**src/rtl/cmd_pkg.sv**
```systemverilog
// Shared types and constants for the command dispatcher.
package cmd_pkg;

  localparam int unsigned CMD_W  = 16;
  localparam int unsigned HDG_W  = 12;
  localparam int unsigned RESP_W = 8;
  localparam int unsigned SQ_W   = 4;
  localparam int unsigned TMO_W  = 24;

  typedef enum logic [3:0] {
    OP_CAL  = 4'h0,
    OP_MOVE = 4'h2
  } opcode_e;

  typedef enum logic [2:0] {
    S_IDLE,
    S_DECODE,
    S_WAIT_CAL,
    S_WAIT_MOVE,
    S_RESP
  } state_t;

  localparam logic [RESP_W-1:0] RESP_ACK = 8'hA5;
  localparam logic [RESP_W-1:0] RESP_ERR = 8'hEE;
  localparam logic [RESP_W-1:0] RESP_TMO = 8'hDD;

  // Heading field shifted left and truncated to the heading width.
  function automatic logic [HDG_W-1:0] heading_of(input logic [7:0] fld,
                                                  input int unsigned sh);
    return HDG_W'(32'(fld) << sh);
  endfunction

endpackage

```
**src/rtl/cmd_wdog.sv**
```systemverilog
// Per-command watchdog counter; present only when CMD_TIMEOUT_EN is defined.
`ifdef CMD_TIMEOUT_EN
module cmd_wdog
  import cmd_pkg::*;
#(
  parameter logic [TMO_W-1:0] LIMIT = 24'd5_000_000
) (
  input  logic clk,
  input  logic rst_n,
  input  logic clr,
  input  logic en,
  output logic expired
);

  logic [TMO_W-1:0] cnt_q, cnt_d;

  assign expired = en && (cnt_q == LIMIT - TMO_W'(1));

  always_comb begin
    cnt_d = cnt_q;
    if (clr) begin
      cnt_d = '0;
    end else if (en && !expired) begin
      cnt_d = cnt_q + TMO_W'(1);
    end
  end

  always_ff @(posedge clk or negedge rst_n) begin
    if (!rst_n) cnt_q <= '0;
    else        cnt_q <= cnt_d;
  end

endmodule
`endif

```
**src/rtl/cmd_dispatch.sv**
```systemverilog
// Command dispatcher: decodes CAL/MOVE commands, tracks completion, sends a response byte.
// Optional per-command timeout is enabled with the CMD_TIMEOUT_EN macro.
module cmd_dispatch
  import cmd_pkg::*;
#(
  parameter logic [23:0] TIMEOUT_CYCLES = 24'd5_000_000,
  parameter int unsigned HDG_SHIFT      = 4
) (
  input  logic        clk,
  input  logic        rst_n,
  input  logic [15:0] cmd,
  input  logic        cmd_rdy,
  output logic        clr_cmd_rdy,
  input  logic        cal_done,
  input  logic        sq_done,
  input  logic        tx_busy,
  output logic        strt_cal,
  output logic        move_go,
  output logic [11:0] desired_heading,
  output logic        send_resp,
  output logic [7:0]  resp,
  output logic        busy
);

  // A zero timeout has no meaningful last count.
  if (TIMEOUT_CYCLES == 24'd0) begin : g_bad_timeout
    $error("TIMEOUT_CYCLES must be nonzero");
  end

  state_t              state_q, state_d;
  logic [CMD_W-1:0]    cmd_q, cmd_d;
  logic [SQ_W-1:0]     sq_cnt_q, sq_cnt_d;
  logic [HDG_W-1:0]    hdg_q, hdg_d;
  logic [RESP_W-1:0]   resp_q, resp_d;
  logic                clr_q, clr_d;
  logic                strt_q, strt_d;
  logic                move_go_q, move_go_d;
  logic                send_q, send_d;
  logic                busy_q, busy_d;
  logic                tmo_hit;

`ifdef CMD_TIMEOUT_EN
  logic wd_clr, wd_en;

  assign wd_clr = (state_q == S_DECODE);
  assign wd_en  = (state_q == S_WAIT_CAL) || (state_q == S_WAIT_MOVE);

  cmd_wdog #(.LIMIT(TIMEOUT_CYCLES)) u_wdog (
    .clk     (clk),
    .rst_n   (rst_n),
    .clr     (wd_clr),
    .en      (wd_en),
    .expired (tmo_hit)
  );
`else
  assign tmo_hit = 1'b0;
`endif

  always_comb begin
    state_d  = state_q;
    cmd_d    = cmd_q;
    sq_cnt_d = sq_cnt_q;
    hdg_d    = hdg_q;
    resp_d   = resp_q;
    clr_d    = 1'b0;
    strt_d   = 1'b0;
    send_d   = 1'b0;
    case (state_q)
      S_IDLE: begin
        if (cmd_rdy) begin
          cmd_d   = cmd;
          clr_d   = 1'b1;
          state_d = S_DECODE;
        end
      end
      S_DECODE: begin
        case (cmd_q[15:12])
          OP_CAL: begin
            strt_d  = 1'b1;
            state_d = S_WAIT_CAL;
          end
          OP_MOVE: begin
            sq_cnt_d = cmd_q[3:0];
            hdg_d    = heading_of(cmd_q[11:4], HDG_SHIFT);
            if (cmd_q[3:0] != SQ_W'(0)) begin
              state_d = S_WAIT_MOVE;
            end else begin
              state_d = S_RESP;
              resp_d  = RESP_ACK;
            end
          end
          default: begin
            state_d = S_RESP;
            resp_d  = RESP_ERR;
          end
        endcase
      end
      S_WAIT_CAL: begin
        if (cal_done) begin
          state_d = S_RESP;
          resp_d  = RESP_ACK;
        end else if (tmo_hit) begin
          state_d = S_RESP;
          resp_d  = RESP_TMO;
        end
      end
      S_WAIT_MOVE: begin
        if (sq_done) sq_cnt_d = sq_cnt_q - SQ_W'(1);
        if (sq_done && sq_cnt_q == SQ_W'(1)) begin
          state_d = S_RESP;
          resp_d  = RESP_ACK;
        end else if (tmo_hit) begin
          state_d = S_RESP;
          resp_d  = RESP_TMO;
        end
      end
      S_RESP: begin
        if (!tx_busy) begin
          send_d  = 1'b1;
          state_d = S_IDLE;
        end
      end
      default: state_d = S_IDLE;
    endcase
    // Level outputs follow the state being entered so they stay registered.
    move_go_d = (state_d == S_WAIT_MOVE);
    busy_d    = (state_d != S_IDLE);
  end

  always_ff @(posedge clk or negedge rst_n) begin
    if (!rst_n) begin
      state_q   <= S_IDLE;
      cmd_q     <= '0;
      sq_cnt_q  <= '0;
      hdg_q     <= '0;
      resp_q    <= '0;
      clr_q     <= 1'b0;
      strt_q    <= 1'b0;
      move_go_q <= 1'b0;
      send_q    <= 1'b0;
      busy_q    <= 1'b0;
    end else begin
      state_q   <= state_d;
      cmd_q     <= cmd_d;
      sq_cnt_q  <= sq_cnt_d;
      hdg_q     <= hdg_d;
      resp_q    <= resp_d;
      clr_q     <= clr_d;
      strt_q    <= strt_d;
      move_go_q <= move_go_d;
      send_q    <= send_d;
      busy_q    <= busy_d;
    end
  end

  assign clr_cmd_rdy     = clr_q;
  assign strt_cal        = strt_q;
  assign move_go         = move_go_q;
  assign desired_heading = hdg_q;
  assign send_resp       = send_q;
  assign resp            = resp_q;
  assign busy            = busy_q;

endmodule

```
**config.mk**
```make
export PLATFORM = ihp-sg13g2
export DESIGN_NAME = cmd_dispatch
export DESIGN_NICKNAME = d
export VERILOG_FILES = /design/src/rtl/cmd_pkg.sv /design/src/rtl/cmd_wdog.sv /design/src/rtl/cmd_dispatch.sv
export SDC_FILE = /design/constraint.sdc
export NUM_CORES = 1
export LEC_CHECK = 0
export BUFFER_PORTS_ARGS = -buffer_cell sg13g2_buf_2
export CORE_MARGIN = 20
export CORE_UTILIZATION = 53
export CTS_BUF_LIST = sg13g2_buf_16
export CTS_CLUSTER_SIZE = 7
export DETAILED_ROUTE_END_ITERATION = 6
export HOLD_SLACK_MARGIN = 0.06
export PLACE_DENSITY = 0.92
export SYNTH_ARGS = -nofsm -noshare
export SYNTH_HDL_FRONTEND = slang
export SYNTH_HIERARCHICAL = 1
export SYNTH_SLANG_ARGS = --single-unit
```
**constraint.sdc**
```tcl
create_clock -name clk -period 1.1 [get_ports clk]
set_input_delay 0.11 -clock clk [delete_from_list [all_inputs] [get_ports clk]]
set_output_delay 0.11 -clock clk [all_outputs]
set_load 0.01 [all_outputs]
```
==> flow_summary.ini, run 1 <==
[timing]
slew_violations = 0
rsz0062_at_grt = no
fin_worst_hold_slack_ps = 77.94
hold_viol_final = 0
skew_ps = 5.482
worst_pin_slew_ps = 255.1
fmax_mhz = 942.8
drv_fanout = 0
fin_crit_sh = 0.9643
fin_setup_tns_ps = 0
fin_crit_ps = 1061
setup_viol = 0
maxSlewHeadroom = 0.8983

[hold_path]
min_to = send_resp
whs_path_depth = 2
hold_start = tx_busy
min_path_type = in -> reg

[finish]
area_delta_synth_final_pct = 27.61
drive_gt1_frac = 0.2884
fin_nets = 238
diodes = 0
fin_cells = 215
fillers = 219

[power_and_ir_drop]
p_int_mw = 4.614
switching_share = 0.2157
power.density_mw_per_mm2 = 1440
p_sw_mw = 1.269
clockPowerShare = 0.276
p_leak_nw = 129.8
vdd_drop_max_uv = 9873
p_comb_frac = 0.210
pwr-share-seq = 0.513
power_mw = 5.882

[synthesis]
syn_avg_cell_area_sq_um = 21.34
netlist_area_sq_mm = 0.003201
yosysTopAreaCell = dfrbpq_1
synth_ff_type = dfrbpq_1
yosys.area.top_type_share = 0.5970
ys_seq_area_frac = 0.5970
synth_area_leaders = dfrbpq_1 (60%), mux2_1 (14%), buf_1 (2.0%), inv_1 (1.7%), nor3_1 (1.7%)
ys_types = 30
synth_most_common_cell = dfrbpq_1
ys.warnings.count = 3
netlist_top_cells_count = dfrbpq_1 (39), mux2_1 (25), inv_1 (10)
synth-seq-cells = 39
synth_cells = 150

[setup_path]
arrival_ps = 1100
critical_path_buf_inv_count = 0
crit_family = compound AO/OA/AOI/OAI gates
cp.required_ps = 1140
r2r_slack_ps = 40
crit_path_cell_trace = nor2b_1 -> and2_2 -> a22oi_1 -> a21o_1
endpoint_kind = register
critical_path.max_stage_delay_ps = 260
r2r_start = state_q[1]
critPathLaunchType = register
path_max_fanout = 8
rr_worst_depth = 4
r2r-end = resp[5]
critical_path_class = reg -> reg
crit_slowest_cell = dfrbpq_1

[global_routing]
grt-ovfl-total = 0
grt_pass1_vias = 1377
grt_pass1_wl_um = 9475
antenna_found_initial = 0
grt_use_total = 0.06354
grt_max_degree = 9

[route]
metal3_length_um = 2309
wl_um = 6384
final_antenna_net_count = 0
via_count = 1395
wl_metal2_um = 3523
routed-wl-metal4_um = 545
viasPerCell = 6.488
drtIter0Drc = 82
drc = 0
routedWlPerCell_um = 29.69
firstDrtPassIters = 4

[die]
nWellTaps = 0
die_x_um = 117.7
core_area_sq_mm = 0.005550
rows = 19
die_area_sq_mm = 0.01386
die_h_um = 117.7
start_util = 0.5767
io_pins = 47

[placement]
place_inst = 197
gp_congestion = 0.5053
dp_hpwl_um = 4859
port_buffers = 41

[clocking]
clock-root-buffer = buf_16
htreeDepth = 3
cts_buffers = 9
clock_sinks = 39
cts_buffer_depth = 2
postCtsHoldBufs = 0
clock_latency_ps = 160
cts_tree = done
clk_pin_slew_worst_paths_ps = 20

[outcome]
status = finished clean

[job]
max-cap-violations = 0
## cells in the final DEF (no fill, tap or decap), drive strengths merged
master,synthesis,layout
and3,1,1
a21oi,3,3
nor2b,1,1
nand4,3,3
or3,2,2
nand3b,4,4
nand2b,3,3
or4,2,2
tielo,1,5
a21o,2,2
inv,10,11
or2,3,3
nand2,5,5
nor2,5,5
nor3,7,7
o21ai,4,4
a22oi,5,5
and2,3,3
nor4,3,3
buf,13,73
a221oi,2,2
mux2,25,25
nand3,4,4
dfrbpq,39,39
## power by group through the flow
stage | Clock [mW] | Combinational, mW | Sequential, mW
after CTS | 1.64 | 1.19 | 3.02
final | 1.63 | 1.24 | 3.02
after global placement | 0 | 1.12 | 2.99
after floorplan | 0 | 0.798 | 2.99
after global routing | 1.69 | 1.33 | 3.07
after detailed placement | 0 | 1.19 | 3.02
## routing by layer
layer / part of all wire / vias to the layer above / global-route usage
Metal1: - / 682 / -
Metal2: 0.55 / 636 / 0.1853
Metal3: 0.36 / 75 / 0.08087
Metal4: 0.085 / 2 / 0.002048
Metal5: 0.00094 / - / 0
## sequential cells by signal (all words and copies together) (netlist names)
signal / cells
busy: 1
clr_cmd_rdy: 1
cmd_q: 16
desired_heading: 8
move_go: 1
resp: 3
send_resp: 1
sq_cnt_q: 4
state_q: 3
strt_cal: 1
## cell type report
| class | count | area, sq um | area share |
|---|---|---|---|
| Timing Repair Buffer | 64 | 571.5 | 0.1399 |
| Clock inverter | 1 | 5.443 | 0.001333 |
| Multi-Input combinational cell | 87 | 1098 | 0.2688 |
| Clock buffer | 9 | 408.2 | 0.09996 |
| Inverter | 10 | 54.43 | 0.01333 |
| Tie cell | 5 | 36.29 | 0.008885 |
| Sequential cell | 39 | 1911 | 0.4678 |
## cell families (layout without fill, tap and decap cells)
kind of cell,after synthesis,in the layout,share of synthesized area
other cells,1,5,0.002268
compound gates,16,16,0.05380
flops,39,39,0.5970
mux,25,25,0.1417
simple gates,46,46,0.1440
buf+inv,23,84,0.06123
## what timing repair did
action,CTS,global route
setup buffers,0,8
endpoints found under the setup margin,0,16
gates resized for setup,0,3
## metrics by stage
stage | worst slack (ps) | utilization | instance area [sq um]
after global routing | 3.658 | 0.7359 | 4084
after CTS | 3.340 | 0.7195 | 3993
after global placement | 100.8 | 0.6450 | 3580
after detailed placement | 33.31 | 0.6450 | 3580
final | 39.28 | 0.7359 | 4084
after floorplan | 208.3 | - | 3230
## how the worst max path moves through the flow
stage | slack (ps) | end | cells past startpoint | startpoint
after detailed placement | 30 | busy | 5 | state_q[2]
after global routing | 4 | resp[5] | 4 | state_q[1]
after global placement | 100 | busy | 5 | state_q[2]
final | 40 | resp[5] | 4 | state_q[1]
after floorplan | 210 | busy | 4 | state_q[2]
after CTS | 3 | busy | 5 | state_q[2]
(Power assumes the default switching activity.)
==> inputs of run 2 (changes only) <==
Settings changed: ABC_AREA set to 1, CORE_UTILIZATION 53 to 52, PLACE_DENSITY 0.92 to 0.91.
==> flow_summary.ini, run 2 <==
[finish]
drive_gt1_frac = 0.2739
mostFrequentLayoutCells = buf_2 (44), dfrbpq_1 (37), nor2_1 (23)
fin_util = 0.7286
fin_cells = 230
largest_register_ff_count = 16
fin_area_sq_mm = 0.004019
diodes = 0
area_delta_synth_final_pct = 29.38
fin_nets = 253
regMostFlops = cmd_q
final_common_cell = buf_2

[route]
wl_um = 5811
routedWlPerCell_um = 25.27
routed-wl-metal4_um = 226
final_antenna_net_count = 0
drtIter0Drc = 106
via_count = 1314
wl_metal2_um = 3329
drc = 0
firstDrtPassIters = 4
metal3_length_um = 2255
viasPerCell = 5.713

[synthesis]
synth_compound_area_frac = 0.04845
synth_comb_area_leader = simple AND/OR/NAND/NOR gates
yosys.area.top_type_share = 0.6151
netlist_top_cells_count = dfrbpq_1 (39), nor2_1 (23), mux2_1 (18)
netlist_area_sq_mm = 0.003106
yosysTopAreaCell = dfrbpq_1
synth_mux_area_frac = 0.1051
syn_avg_cell_area_sq_um = 18.71
synth_simple_gate_area_frac = 0.1647
ys_seq_area_frac = 0.6151
ys.warnings.count = 3
synth-xor-area-share = 0
ys_types = 20
synth-seq-cells = 39
synth_area_leaders = dfrbpq_1 (62%), mux2_1 (11%), nor2_1 (5.4%), nand2_1 (3.7%), buf_1 (2.8%)
synth_ff_type = dfrbpq_1
synth_cells = 166
synth_most_common_cell = dfrbpq_1

[die]
die_x_um = 117.3
io_pins = 47
rows = 19
die_h_um = 117.3
core_area_sq_mm = 0.005516
die_area_sq_mm = 0.01376
nWellTaps = 0
start_util = 0.5632

[clocking]
clock_latency_ps = 160
clk_pin_slew_worst_paths_ps = 20
clock-root-buffer = buf_16
clock_sinks = 39
cts_buffer_depth = 2
cts_tree = done
postCtsHoldBufs = 0
htreeDepth = 3
cts_buffers = 9

[global_routing]
grt-ovfl-total = 0
grt_pass1_wl_um = 8949
grt_pass1_vias = 1342
grt_use_total = 0.06016
grt_max_degree = 9
antenna_found_initial = 0

[power_and_ir_drop]
p_leak_nw = 132.3
power.density_mw_per_mm2 = 1357
vdd_drop_max_uv = 13550

[setup_path]
startpoint = state_q[0]
r2r-end = cmd_q[3]
endpoint_kind = register
r2r_start = state_q[0]
path_max_fanout = 6
arrival_ps = 1080
rr_worst_depth = 5
cp.required_ps = 1140
critical_path_class = reg -> reg
r2r_slack_ps = 60
critPathLaunchType = register

[placement]
gp_congestion = 0.5174
port_buffers = 41
dp_hpwl_um = 4332
place_inst = 217
dpl_cell_area_sq_mm = 0.003562

[timing]
setup_viol = 0
skew_ps = 3.385
fin_crit_sh = 0.9448
hold_viol_final = 0
fin_worst_hold_slack_ps = 72.13
drv_fanout = 0
maxSlewHeadroom = 0.9269
fin_setup_tns_ps = 0
fmax_mhz = 962.2
fin_crit_ps = 1039
slew_violations = 0
worst_pin_slew_ps = 183.4

[hold_path]
min_to = send_resp
min_path_type = in -> reg
whs_path_depth = 2
hold_start = tx_busy

[outcome]
status = finished clean

[job]
max-cap-violations = 0
run 2: changes by cell type in the layout (fill, tap and decap cells not counted), sizes merged, moves of 4 or more:
cell,before,now
nand3,4,9
mux2,25,18
nand2,5,17
nor2,5,24
a21oi,3,7
inv,11,17
run 2: metrics by stage:
step                      worst slack (ps)  power [mW]
after global routing                -37.38       5.667
after floorplan                      66.35       3.422
final                                60.73       5.453
after global placement               64.39       3.747
after detailed placement             57.66       3.791
after CTS                            13.91       5.446
run 2: repair_timing:
| action | 4_1_cts | 5_1_grt |
|---|---|---|
| setup buffers | 0 | 3 |
| pin swaps | 0 | 2 |
| resized for setup | 1 | 6 |
| setup endpoints to repair | 1 | 18 |
run 2: layout make-up:
| type | instances | area, sq um |
|---|---|---|
| Sequential cell | 39 | 1914 |
| Clock buffer | 9 | 408.2 |
| Inverter | 16 | 97.98 |
| Timing Repair Buffer | 63 | 553.4 |
| Fill cell | 212 | 1497 |
| Clock inverter | 1 | 5.443 |
| Tie cell | 5 | 36.29 |
| Multi-Input combinational cell | 97 | 1003 |
run 2: cells by family (layout without fill, tap and decap cells):
family | after synthesis | after routing
AND/OR/NAND/NOR | 63 | 63
buffers and inverters | 29 | 89
AO/OA/AOI/OAI | 16 | 16
other | 1 | 5
flip-flops | 39 | 39
multiplexers | 18 | 18
run 2: how the worst max path moves through the flow:
| stage | depth (start not counted) | endpoint | slack [ps] |
|---|---|---|---|
| after detailed placement | 5 | cmd_q[10] | 60 |
| after floorplan | 7 | sq_cnt_q[3] | 70 |
| after CTS | 6 | sq_cnt_q[3] | 10 |
| after global placement | 5 | cmd_q[4] | 60 |
| after global routing | 8 | busy | -40 |
| final | 5 | cmd_q[3] | 60 |
run 2: critical path: stages (launching register included):
cell      delay (ps)
dfrbpq_1         170
buf_1            110
nor2_1           110
nand3_1          180
buf_1            180
mux2_1           160
run 2: power by group:
| part | total [mW] | switching (mW) | internal (mW) |
|---|---|---|---|
| Clock | 1.62 | 0.428 | 1.19 |
| Combinational | 0.973 | 0.484 | 0.489 |
| Sequential | 2.86 | 0.209 | 2.65 |
| Total | 5.45 | 1.12 | 4.33 |
run 2: metal layers:
layer   up-vias  global-route usage  part of all wire
Metal1      693                   -                 -
Metal2      575              0.1654              0.57
Metal3       46             0.08557              0.39
Metal4        0                   0             0.039
Metal5        -                   0                 0
==> inputs of run 3 (changes only) <==
Settings changed: MAX_ROUTING_LAYER set to Metal4, SETUP_SLACK_MARGIN set to 0.15.
==> flow_summary.ini, run 3 (same netlist as run 2, synthesis figures left out) <==
[outcome]
status = finished clean

[clocking]
clock-root-buffer = buf_16
clock_latency_ps = 160
htreeDepth = 3
clk_pin_slew_worst_paths_ps = 20
clock_sinks = 39
cts_tree = done
cts_buffer_depth = 2
cts_buffers = 9
postCtsHoldBufs = 0

[setup_path]
endpoint_kind = register
path_max_fanout = 3
critPathLaunchType = register
arrival_ps = 1090
cp.required_ps = 1140
critical_path_class = reg -> reg

[die]
start_util = 0.5632
die_x_um = 117.3
die_h_um = 117.3
nWellTaps = 0
core_area_sq_mm = 0.005516
rows = 19
die_area_sq_mm = 0.01376
io_pins = 47

[power_and_ir_drop]
vdd_drop_max_uv = 13280
power_mw = 5.969
power.density_mw_per_mm2 = 1359
p_leak_nw = 117.6

[timing]
fin_crit_ps = 1056
maxSlewHeadroom = 0.9092
setup_viol = 0
fin_setup_tns_ps = 0
skew_ps = 6.162
rsz0062_at_grt = yes
worst_pin_slew_ps = 227.7
slew_violations = 0
fmax_mhz = 946.8
hold_viol_final = 0
fin_crit_sh = 0.9602
drv_fanout = 0

[hold_path]
min_path_type = in -> reg

[finish]
fillers = 181
mostFrequentLayoutCells = buf_2 (48), dfrbpq_1 (31), buf_1 (27)
largest_register_ff_count = 16
fin_util = 0.7961
regMostFlops = cmd_q
regArea_sq_mm = 0.001925
multi_input_area_sq_mm = 0.001058
final_common_cell = buf_2
fin_nets = 272
diodes = 0
area_delta_synth_final_pct = 41.36
fin_area_sq_mm = 0.004391
drive_gt1_frac = 0.3922

[route]
drtIter0Drc = 113
final_antenna_net_count = 0
via_count = 1573
wl_um = 7737
drc = 0
viasPerCell = 6.169
firstDrtPassIters = 4
routedWlPerCell_um = 30.34

[placement]
dpl_cell_area_sq_mm = 0.003536
gp_congestion = 0.6424
dp_hpwl_um = 4139
port_buffers = 41

[global_routing]
grt_pass1_vias = 1342
grt_max_degree = 9
grt_use_total = 0.08570
grt_pass1_wl_um = 9280
antenna_found_initial = 0
grt-ovfl-total = 0

[job]
max-cap-violations = 0
[run 3: final cells by class]
class                           instances  area share
Sequential cell                        39      0.4384
Multi-Input combinational cell         97      0.2409
Timing Repair Buffer                   82      0.1843
Clock buffer                            9     0.09298
Inverter                               16     0.02645
Clock inverter                          7    0.008678
Tie cell                                5    0.008264
[run 3: worst max-delay path: stages (launching register included)]
cell and delay (ps):
dfrbpq_2 200, inv_4 30, nand2_2 60, nor2_2 90, buf_2 110, nand3_1 160, nand2_2 80, nor2b_2 60
nand3_1 60, nand2_1 70
[run 3: worst paths after layout]
path	from	to	slack, ps	depth (start not counted)
setup reg to reg	cmd_q[14]	resp[0]	40	9
hold reg to reg	cmd_q[12]	cmd_q[12]	310	2
min in group asynchronous	rst_n	strt_cal	180	1
hold / removal	tx_busy	send_resp	70	2
max in group asynchronous	rst_n	cmd_q[0]	630	2
setup / recovery	cmd_q[14]	resp[0]	40	9
[run 3: power breakdown]
part	total, mW	internal [mW]	switching [mW]
Combinational	1.34	0.707	0.634
Sequential	2.93	2.67	0.260
Clock	1.70	1.21	0.490
[run 3: stage by stage]
| stage | hold slack (ps) | setup slack [ps] | instances |
|---|---|---|---|
| floorplan | 162.8 | 75.08 | 170 |
| global placement | 232.4 | 87.68 | 214 |
| detailed placement | 232.1 | 61.45 | 214 |
| CTS | 60.14 | 150.0 | 237 |
| global route | 59.23 | -12.26 | 255 |
| finish | 70.54 | 43.83 | 255 |
[run 3: repair_timing]
item / 4_1_cts / 5_1_grt
resized for setup: 15 / 38
setup endpoints to repair: 26 / 26
pin swaps: 3 / 17
cloned: 0 / 0
setup buffers: 7 / 18
[run 3: routing by layer]
metal / track usage / routed length (um) / up-vias
Metal1: - / - / 736
Metal5: - / 0 / -
Metal2: 0.1781 / 4443 / 741
Metal3: 0.08067 / 2742 / 96
Metal4: 0 / 552 / 0
